[config.mk]
export PLATFORM = ihp-sg13g2
export DESIGN_NAME = bytecode_loader
export DESIGN_NICKNAME = d
export VERILOG_FILES = /design/src/rtl/bytecode_loader.sv
export SDC_FILE = /design/constraint.sdc
export NUM_CORES = 1
export LEC_CHECK = 0
export BUFFER_PORTS_ARGS = -buffer_cell sg13g2_buf_1
export CAP_MARGIN = 10
export CORE_UTILIZATION = 30
export DETAILED_ROUTE_END_ITERATION = 8
export GPL_ROUTABILITY_DRIVEN = 0
export PLACE_DENSITY = 0.56
export REMOVE_ABC_BUFFERS = 1
export SYNTH_ARGS = -nofsm -noshare
export SYNTH_HDL_FRONTEND = slang
export SYNTH_SLANG_ARGS = --single-unit
export TNS_END_PERCENT = 30
[constraint.sdc]
create_clock -name clk -period 1.2 [get_ports clk]
set_clock_uncertainty 0.15 [all_clocks]
set_input_delay 0.24 -clock clk [delete_from_list [all_inputs] [get_ports clk]]
set_output_delay 0.24 -clock clk [all_outputs]
set_load 0.01 [all_outputs]
[src/rtl/bytecode_loader.sv]
// ============================================================================
//  Module   : bytecode_loader
//  Purpose  : Fills byte-wide program memory from a valid/ready stream,
//             appends the HALT opcode, enables the processor and captures
//             its final result. Optional checksum via
//             BYTECODE_LOADER_CHECKSUM_EN.
//  Revision : 1.0 - initial release
// ============================================================================
`default_nettype none

module bytecode_loader #(
    parameter int          DEPTH = 1024,
    parameter int          AW    = 10,
    parameter logic [7:0]  HALT  = 8'hFF
) (
    input  logic          clk,
    input  logic          rst,
    input  logic          in_valid,
    input  logic [7:0]    in_data,
    input  logic          in_last,
    output logic          in_ready,
    output logic          mem_we,
    output logic [AW-1:0] mem_addr,
    output logic [7:0]    mem_wdata,
    output logic          enable,
    input  logic          running,
    input  logic [7:0]    result,
    input  logic          restart,
    output logic          done,
    output logic [7:0]    final_result,
    output logic          overflow,
    output logic [AW:0]   byte_count,
    output logic [7:0]    checksum
);

    typedef enum logic [2:0] {
        S_LOAD  = 3'd0,
        S_TERM  = 3'd1,
        S_START = 3'd2,
        S_RUN   = 3'd3,
        S_DONE  = 3'd4,
        S_ERR   = 3'd5
    } state_t;

    localparam logic [AW-1:0] c_last_addr = AW'(DEPTH - 1);
    localparam logic [AW-1:0] c_ptr_one   = {{(AW-1){1'b0}}, 1'b1};
    localparam logic [AW:0]   c_cnt_one   = {{AW{1'b0}}, 1'b1};

    state_t        r_state;
    state_t        w_next;
    logic [AW-1:0] r_ptr;
    logic [AW:0]   r_byte_count;
    logic [7:0]    r_final_result;
    logic          r_overflow;
    logic          w_room;
    logic          w_accept;
    logic          w_ovf_hit;
    logic          w_capture;
    logic          w_clear;

    // The last address is reserved for HALT, so the stream stalls one short.
    assign w_room = (r_ptr != c_last_addr);

    always_comb begin
        w_next    = r_state;
        in_ready  = 1'b0;
        mem_we    = 1'b0;
        mem_wdata = 8'h00;
        enable    = 1'b0;
        w_accept  = 1'b0;
        w_ovf_hit = 1'b0;
        w_capture = 1'b0;
        w_clear   = 1'b0;
        case (r_state)
            S_LOAD: begin
                in_ready  = w_room;
                w_accept  = in_valid & w_room;
                mem_we    = w_accept;
                mem_wdata = in_data;
                if (w_accept && in_last) begin
                    w_next = S_TERM;
                end else if (in_valid && !w_room) begin
                    w_next    = S_ERR;
                    w_ovf_hit = 1'b1;
                end
            end
            S_TERM: begin
                mem_we    = 1'b1;
                mem_wdata = HALT;
                w_next    = S_START;
            end
            S_START: begin
                enable = 1'b1;
                if (running) w_next = S_RUN;
            end
            S_RUN: begin
                enable = 1'b1;
                if (!running) begin
                    w_next    = S_DONE;
                    w_capture = 1'b1;
                end
            end
            S_DONE: begin
                enable = 1'b1;
                if (restart) begin
                    w_next  = S_LOAD;
                    w_clear = 1'b1;
                end
            end
            S_ERR: begin
                if (restart) begin
                    w_next  = S_LOAD;
                    w_clear = 1'b1;
                end
            end
            default: w_next = S_LOAD;
        endcase
    end

    always_ff @(posedge clk) begin
        if (rst) begin
            r_state        <= S_LOAD;
            r_ptr          <= '0;
            r_byte_count   <= '0;
            r_final_result <= 8'h00;
            r_overflow     <= 1'b0;
        end else begin
            r_state <= w_next;
            if (w_clear) begin
                r_ptr          <= '0;
                r_byte_count   <= '0;
                r_final_result <= 8'h00;
                r_overflow     <= 1'b0;
            end else begin
                if (w_accept) begin
                    r_ptr        <= r_ptr + c_ptr_one;
                    r_byte_count <= r_byte_count + c_cnt_one;
                end
                if (w_ovf_hit) r_overflow     <= 1'b1;
                if (w_capture) r_final_result <= result;
            end
        end
    end

`ifdef BYTECODE_LOADER_CHECKSUM_EN
    logic [7:0] r_checksum;

    always_ff @(posedge clk) begin
        if (rst || w_clear) begin
            r_checksum <= 8'h00;
        end else if (w_accept) begin
            r_checksum <= r_checksum + in_data;
        end
    end

    assign checksum = r_checksum;
`else
    assign checksum = 8'h00;
`endif

    assign mem_addr     = r_ptr;
    assign done         = (r_state == S_DONE);
    assign final_result = r_final_result;
    assign overflow     = r_overflow;
    assign byte_count   = r_byte_count;

endmodule

`default_nettype wire

==> results of run 1 <==
what timing repair did:
item	4_1_cts	5_1_grt
setup buffers	6	9
gates cloned	0	0
pin swaps	7	14
setup endpoints to repair	34	42
gates resized for setup	43	21
per-layer routing:
metal   wire length [microns]  global-route usage  up-vias
Metal4                    139            0.000452        0
Metal1                      -                   -     1082
Metal2                   4560               0.140      824
Metal5                      0                   0        -
Metal3                   3460              0.0900       25
registers in the layout, indices dropped and copies added, names as in the netlist:
signal and flops:
mem_addr 10, overflow 1, r_state 3, final_result 8
byte_count 11
logic make-up (layout without fill, tap and decap cells):
family | Yosys count | in the layout | share of synthesized area
compound gates | 42 | 42 | 0.113
buf+inv | 41 | 159 | 0.0909
mux | 11 | 11 | 0.0562
simple gates | 105 | 105 | 0.277
other cells | 2 | 41 | 0.00409
xor+xnor | 1 | 1 | 0.00409
flops | 33 | 33 | 0.455
worst max-delay path, stage by stage (launching register included):
cell and delay (ns):
dfrbpq_1 0.19, and4_1 0.19, and3_2 0.19, buf_8 0.09, nor2b_2 0.03, buf_2 0.08
Yosys cell counts, drive strengths merged, types with 5 or more instances:
cell,number,area share
a21oi,26,0.066
nor3,11,0.034
dfrbpq,33,0.46
nor2b,5,0.013
nor4,5,0.015
nor2,15,0.031
nand2,26,0.054
mux2,11,0.056
nand4,5,0.015
buf,22,0.062
inv,19,0.029
and2,15,0.038
and3,5,0.018
o21ai,11,0.028
worst max-delay path by stage:
stage                                             end
after floorplan           byte_count[10]$_SDFFE_PP0P_
after global placement     byte_count[1]$_SDFFE_PP0P_
after detailed placement   byte_count[1]$_SDFFE_PP0P_
after CTS                                    in_ready
after global routing                         in_ready
final                                        in_ready
stage by stage:
stage	TNS [ns]	power, W	cells	hold WS, ns
finish	-1.41	0.00358	392	0.0285
detailed placement	-0.247	0.00262	361	0.131
global placement	-0.161	0.00260	361	0.133
global route	-3.61	0.00377	392	0.0100
floorplan	-1.25	0.00217	252	0.137
CTS	-1.67	0.00348	383	0.0150
cells in the final DEF, fill, tap and decap left out, drive strengths merged, types with 3 or more instances in the layout:
cell type  instances
nor2b              5
nand3              3
and3               5
nor3              11
nand2b             4
dfrbpq            33
tielo              8
buf              133
a21oi             26
nor4               5
mux2              11
and2              15
nand2             26
nor2              15
o21ai             11
or3                4
tiehi             33
or4                3
nand4              5
inv               26
area by class of cell:
cell class,count,area [sq um],area share
timing repair buffer,124,1170,0.229
inverter,19,105,0.0207
clock buffer,9,131,0.0257
clock inverter,7,38.1,0.00748
multi-input combinational,159,1730,0.340
sequential,33,1620,0.318
tie,41,298,0.0584
where the power goes:
| group | switching, W | internal (W) |
|---|---|---|
| clock network | 0.000280 | 0.000292 |
| registers | 0.0000335 | 0.00161 |
| logic | 0.000670 | 0.000692 |
==> flow_summary.json, run 1 <==
{
  "reg2reg_from": "mem_addr[6]$_SDFFE_PP0P_",
  "timing.rr.end": "byte_count[6]$_SDFFE_PP0P_",
  "whs_path_depth": 3,
  "max_cap_violations": 0,
  "pre_cts_slack_ns": -0.0315,
  "crit_path_start": "mem_addr[6]$_SDFFE_PP0P_",
  "final_util": 0.443,
  "ir_worst_vdd_uv": 4240,
  "core-area_sq_um": 11500,
  "period_share": 1.14,
  "rrSetupSlack_ns": -0.06,
  "grt_pass1_wl_microns": 12800,
  "setup_viol": 22,
  "worst_r2r_path_depth": 7,
  "fp.dieW_microns": 144,
  "crit_arrival_ns": 0.98,
  "finalWorstPathRequiredPeriod_ns": 1.37,
  "wire_per_inst_microns": 20.8,
  "clock_latency_ns": 0.22,
  "tightest_slew_ns": 0.168,
  "htree_levels": 3,
  "fmax_mhz": 728,
  "rows": 28,
  "totalWireLength_microns": 8160,
  "n_fill_cell": 742,
  "yosysUniqueCellTypes": 32,
  "drt-vias-per-instance": 4.93,
  "hpwl_microns": 6250,
  "numPortBuffers": 63,
  "grt_max_degree": 9,
  "synth-seq-area-share": 0.455,
  "ios": 72,
  "powerDensity_nw_per_um2": 702,
  "area_growth_pct": 43.3,
  "final-hold-violation-count": 0,
  "fin_area_sq_um": 5090,
  "synth_area_sq_um": 3550,
  "ys_warn_count": 1,
  "rsz0062_at_grt": "yes",
  "start_util": 0.309,
  "cp-start-kind": "register",
  "cts_tree": "built",
  "ys_ff_latch": 33,
  "slew_headroom": 0.933,
  "synth_flop_cell": "dfrbpq_1",
  "root_buffer": "buf_4",
  "fp.dieH_microns": 144,
  "antenna_found_initial": 0,
  "criticalPathCategory": "reg2out",
  "placed_area_sq_um": 4470,
  "hp-class": "in2reg",
  "drcViolationCount": 0,
  "diodes": 0,
  "grt_pass1_vias": 2041,
  "syn_inst": 235,
  "grt-ovfl-total": 0,
  "gr-usage-all-layers": 0.0562,
  "syn_avg_cell_area_sq_um": 15.1,
  "cp_data_required_time_ns": 0.81,
  "clockBufferDepth": 2,
  "clk_pin_slew_ns": 0.04,
  "min_to": "final_result[1]$_SDFFE_PP0P_",
  "drt_first_iter_violations": 102,
  "cp_max_fo": 4,
  "dr.pass1.iters": 4,
  "p_leak_nw": 420,
  "dr_total_vias": 1931,
  "drive_gt1_frac": 0.199,
  "worstHoldStart": "result[1]",
  "cp-end-kind": "output port",
  "clock_sinks": 33,
  "taps": 0,
  "setup_ws_ns": -0.173,
  "cts_buffers": 9,
  "postCtsHoldBufs": 0,
  "drv_fanout": 0,
  "die_area_sq_um": 20700,
  "nNetsFinal": 409,
  "drv_slew": 0,
  "status": "finished, violations left",
  "ant_nets": 0,
  "violations": "setup timing"
}
(Power assumes the default switching activity.)
==> run 2: changes to the inputs <==
PLACE_DENSITY = 0.54   (was 0.56)
clock period = 1.7 ns   (was 1.2 ns; I/O delays follow)
==> run 2 against run 1 <==
Global-route usage fell by 0.45 points. Critical path depth fell by 1. Via count down 6.6%. Final area decreased by 14%. The run now ends clean. Largest power group unchanged.
==> flow_summary.json, run 2 (synthesis gave the netlist of run 1 again) <==
{
  "p_comb_frac": 0.274,
  "drv_fanout": 0,
  "drcViolationCount": 0,
  "cp_data_required_time_ns": 1.21,
  "grt_pass1_vias": 1879,
  "pre_cts_slack_ns": 0.285,
  "slew_headroom": 0.902,
  "max_cap_violations": 0,
  "p_sw_w": 0.000615,
  "n_fill_cell": 786,
  "area_growth_pct": 23.2,
  "dr_total_vias": 1803,
  "drt_first_iter_violations": 58,
  "taps": 0,
  "finalWorstPathRequiredPeriod_ns": 1.59,
  "cp-start-kind": "register",
  "switching_share": 0.281,
  "status": "complete, no violations",
  "grt-ovfl-total": 0,
  "wire_per_inst_microns": 21.7,
  "cp-end-kind": "output port",
  "clk_pin_slew_ns": 0.04,
  "post-cts-setup-buffer-count": 0,
  "largest_reg_flops": 11,
  "nNetsFinal": 366,
  "powerDensity_nw_per_um2": 500,
  "clockBufferDepth": 2,
  "clock_sinks": 33,
  "numPortBuffers": 63,
  "fp.dieH_microns": 144,
  "holdWs_ns": 0.132,
  "p_leak_nw": 446,
  "period_share": 0.935,
  "wl_metal4_microns": 53,
  "p_int_w": 0.00157,
  "rsz0062_at_grt": "no",
  "seqPwrFrac": 0.540,
  "core-area_sq_um": 11500,
  "hp-class": "in2reg",
  "drt-vias-per-instance": 5.17,
  "worst_r2r_path_depth": 5,
  "fmax_mhz": 629,
  "grt_pass1_wl_microns": 11700,
  "antenna_found_initial": 0,
  "cts_resized": 0,
  "hpwl_microns": 6040,
  "pwr-share-clk": 0.185,
  "cts_tree": "built",
  "ant_nets": 0,
  "start_util": 0.309,
  "cts_buffers": 9,
  "final_util": 0.381,
  "ios": 72,
  "drive_gt1_frac": 0.0458,
  "gr-usage-all-layers": 0.0517,
  "setup_viol": 0,
  "layout_common_cells": "buf_1, dfrbpq_1, tiehi",
  "cp_max_fo": 5,
  "die_area_sq_um": 20700,
  "rows": 28,
  "final-hold-violation-count": 0,
  "setup_ws_ns": 0.111,
  "wl_metal3_microns": 3630,
  "drt-metal2-wl_microns": 3870,
  "fp.dieW_microns": 144,
  "ir_worst_vdd_uv": 11500,
  "finalSetupTns_ns": 0,
  "tightest_slew_ns": 0.245,
  "grt_max_degree": 9,
  "criticalPathCategory": "reg2out",
  "htree_levels": 3,
  "dr.pass1.iters": 4,
  "final_common_cell": "buf_1",
  "clock_latency_ns": 0.23,
  "postCtsHoldBufs": 0,
  "totalWireLength_microns": 7560,
  "diodes": 0,
  "top_layer_used": "Metal5",
  "crit_arrival_ns": 1.10,
  "root_buffer": "buf_4",
  "drv_slew": 0,
  "whs_path_depth": 3
}
==> run 2: changes by cell type in the layout (fill, tap and decap cells not counted), sizes merged <==
cell,change
buf,-43
==> run 2: final timing paths <==
| kind | start | to | slack (ns) |
|---|---|---|---|
| hold reg to reg | overflow$_SDFFE_PP0P_ | overflow$_SDFFE_PP0P_ | 0.14 |
| hold / removal | result[5] | final_result[5]$_SDFFE_PP0P_ | 0.13 |
| setup / recovery | mem_addr[4]$_SDFFE_PP0P_ | mem_we | 0.11 |
| setup reg to reg | mem_addr[4]$_SDFFE_PP0P_ | r_state[2]$_SDFFE_PP0P_ | 0.28 |
==> run 2: metrics by stage <==
stage | instance area, sq um | total power (W) | cells
floorplan | 3620 | 0.00153 | 252
global placement | 4210 | 0.00179 | 333
detailed placement | 4210 | 0.00180 | 333
CTS | 4380 | 0.00222 | 349
global route | 4380 | 0.00233 | 349
finish | 4380 | 0.00219 | 349
==> run 2: critical path: stages (launching register included) <==
cell and delay (ns):
dfrbpq_1 0.24, and4_1 0.22, and3_1 0.20, o21ai_1 0.10, buf_1 0.11
==> run 2: power by group through the flow <==
| stage | registers [W] | clock network (W) | logic [W] |
|---|---|---|---|
| final | 0.00118 | 0.000406 | 0.000600 |
| after global routing | 0.00119 | 0.000461 | 0.000676 |
| after detailed placement | 0.00120 | 0 | 0.000606 |
| after floorplan | 0.00119 | 0 | 0.000340 |
| after global placement | 0.00119 | 0 | 0.000598 |
| after CTS | 0.00118 | 0.000427 | 0.000608 |
==> run 2: final cells by class <==
class                           count  area, sq um  share of cell area
Tie cell                           41          298              0.0680
Timing Repair Buffer               81          591               0.135
Multi-Input combinational cell    159         1600               0.365
Sequential cell                    33         1620               0.369
Clock inverter                      7         38.1             0.00871
Inverter                           19          103              0.0236
Clock buffer                        9          131              0.0299
==> run 2: layer usage <==
layer | GRT usage | up-vias
Metal1 | - | 994
Metal2 | 0.120 | 783
Metal3 | 0.0896 | 24
Metal4 | 0 | 2
Metal5 | 0 | -
==> run 3: changes to the inputs <==
CORE_UTILIZATION = 50   (was 30)
PLACE_DENSITY = 0.82   (was 0.54)
==> run 3 against run 2 <==
Count of clock-buffer cells in the layout unchanged. Core utilization up 27 points. Cell count down 1.1%. Global-route usage up 2.0 points. Combinational power down 3%. Fmax up 0.78%. Routed wire length down 7.0%. Register-to-register slack worse by 0.09 ns. Critical path type unchanged. Largest cell class unchanged. Largest power group unchanged. Highest routed layer is now Metal4.
==> flow_summary.json, run 3 (synthesis gave the netlist of run 1 again) <==
{
  "crit_arrival_ns": 1.09,
  "post-cts-setup-buffer-count": 0,
  "largest_reg_flops": 11,
  "fin_area_sq_um": 4350,
  "cts_resized": 0,
  "start_util": 0.533,
  "setup_ws_ns": 0.123,
  "register_area_sq_um": 1620,
  "grt_pass1_vias": 1773,
  "drv_fanout": 0,
  "period_share": 0.927,
  "cp_max_fo": 7,
  "drt-vias-per-instance": 5.16,
  "ant_nets": 0,
  "cp_slowest_cell": "dfrbpq_1",
  "cp-start-kind": "register",
  "wl_metal3_microns": 3060,
  "fp.dieW_microns": 119,
  "ir_worst_vdd_uv": 6400,
  "fmax_mhz": 634,
  "max_cap_violations": 0,
  "clk_pin_slew_ns": 0.04,
  "core-area_sq_um": 6670,
  "top_layer_used": "Metal4",
  "cp_data_required_time_ns": 1.21,
  "ios": 72,
  "wire_per_inst_microns": 20.4,
  "status": "complete, no violations",
  "numPortBuffers": 63,
  "path_cells": "and4_1 -> and3_1 -> o21ai_1 -> buf_1",
  "p_sw_w": 0.000592,
  "multiInputGateArea_sq_um": 1600,
  "cts_tree": "built",
  "drcViolationCount": 0,
  "n_fill_cell": 376,
  "drt-metal2-wl_microns": 3830,
  "totalWireLength_microns": 7030,
  "switching_share": 0.274,
  "clock_latency_ns": 0.22,
  "cp-end-kind": "output port",
  "fin_cells": 345,
  "placed_cells": 329,
  "grt_pass1_wl_microns": 11100,
  "taps": 0,
  "postCtsHoldBufs": 0,
  "dr_total_vias": 1779,
  "setup_viol": 0,
  "layout_common_cells": "buf_1, dfrbpq_1, tiehi",
  "seqPwrFrac": 0.544,
  "drive_gt1_frac": 0.0464,
  "p_int_w": 0.00156,
  "grt-ovfl-total": 0,
  "max_stage_delay_ns": 0.23,
  "slew_headroom": 0.897,
  "fp.dieH_microns": 119,
  "area_growth_pct": 22.4,
  "diodes": 0,
  "placed_area_sq_um": 4180,
  "final-hold-violation-count": 0,
  "criticalPathCategory": "reg2out",
  "clock_sinks": 33,
  "clockBufferDepth": 2,
  "final_common_cell": "buf_1",
  "cts_buffers": 9,
  "cp_top_family": "simple AND/OR/NAND/NOR gates",
  "p_comb_frac": 0.270,
  "tightest_slew_ns": 0.258,
  "gr-usage-all-layers": 0.0713,
  "nNetsFinal": 362,
  "wl_metal4_microns": 145,
  "finalSetupTns_ns": 0,
  "rsz0062_at_grt": "no",
  "powerDensity_nw_per_um2": 496,
  "die_area_sq_um": 14200,
  "root_buffer": "buf_4",
  "drv_slew": 0,
  "rows": 21,
  "dr.pass1.iters": 4,
  "htree_levels": 3,
  "p_leak_nw": 156,
  "pwr-share-clk": 0.186,
  "pre_cts_slack_ns": 0.223,
  "finalWorstPathRequiredPeriod_ns": 1.58,
  "hp-class": "in2reg",
  "drt_first_iter_violations": 90,
  "worstPathBufferInverterCount": 1,
  "grt_max_degree": 9,
  "holdWs_ns": 0.126,
  "antenna_found_initial": 0,
  "hpwl_microns": 5640
}
run 3: changes by cell type in the layout (fill, tap and decap cells not counted), sizes merged:
| cell | before | now |
|---|---|---|
| buf | 90 | 86 |
run 3: path summary, 6_finish.rpt:
path	cells after the start	to	slack (ns)	startpoint
setup / recovery	4	mem_we	0.12	mem_addr[3]$_SDFFE_PP0P_
hold / removal	3	final_result[7]$_SDFFE_PP0P_	0.13	result[7]
setup reg to reg	6	byte_count[2]$_SDFFE_PP0P_	0.19	mem_addr[3]$_SDFFE_PP0P_
hold reg to reg	2	overflow$_SDFFE_PP0P_	0.14	overflow$_SDFFE_PP0P_
run 3: worst reg2reg max path, delay by kind of cell, from the launching register on:
family        cells  stage delay (ns)
simple gates      3             0.51
flops             1             0.23
mux               1             0.14
buf+inv           2             0.36
run 3: metrics by stage:
step | util | total power [W]
after global placement | 0.627 | 0.00175
after detailed placement | 0.627 | 0.00177
after global routing | 0.652 | 0.00229
after CTS | 0.652 | 0.00217
after floorplan | - | 0.00153
final | 0.652 | 0.00216
run 3: power by group through the flow:
stage / registers (W) / clock network, W / logic, W
4_1_cts: 0.00117 / 0.000410 / 0.000589
6_report: 0.00117 / 0.000401 / 0.000583
3_5_place_dp: 0.00118 / 0 / 0.000584
2_1_floorplan: 0.00119 / 0 / 0.000340
5_1_grt: 0.00118 / 0.000450 / 0.000659
3_3_place_gp: 0.00118 / 0 / 0.000568
run 3: per-layer routing:
| layer | global-route usage | vias up |
|---|---|---|
| Metal1 | - | 985 |
| Metal2 | 0.191 | 760 |
| Metal3 | 0.104 | 34 |
| Metal4 | 0 | 0 |
| Metal5 | 0 | - |
run 3: cell type report:
cell class                 instances  share of cell area
sequential                        33               0.372
clock inverter                     7             0.00876
tie                               41              0.0684
multi-input combinational        159               0.368
clock buffer                       9              0.0301
inverter                          19              0.0238
timing repair buffer              77               0.129
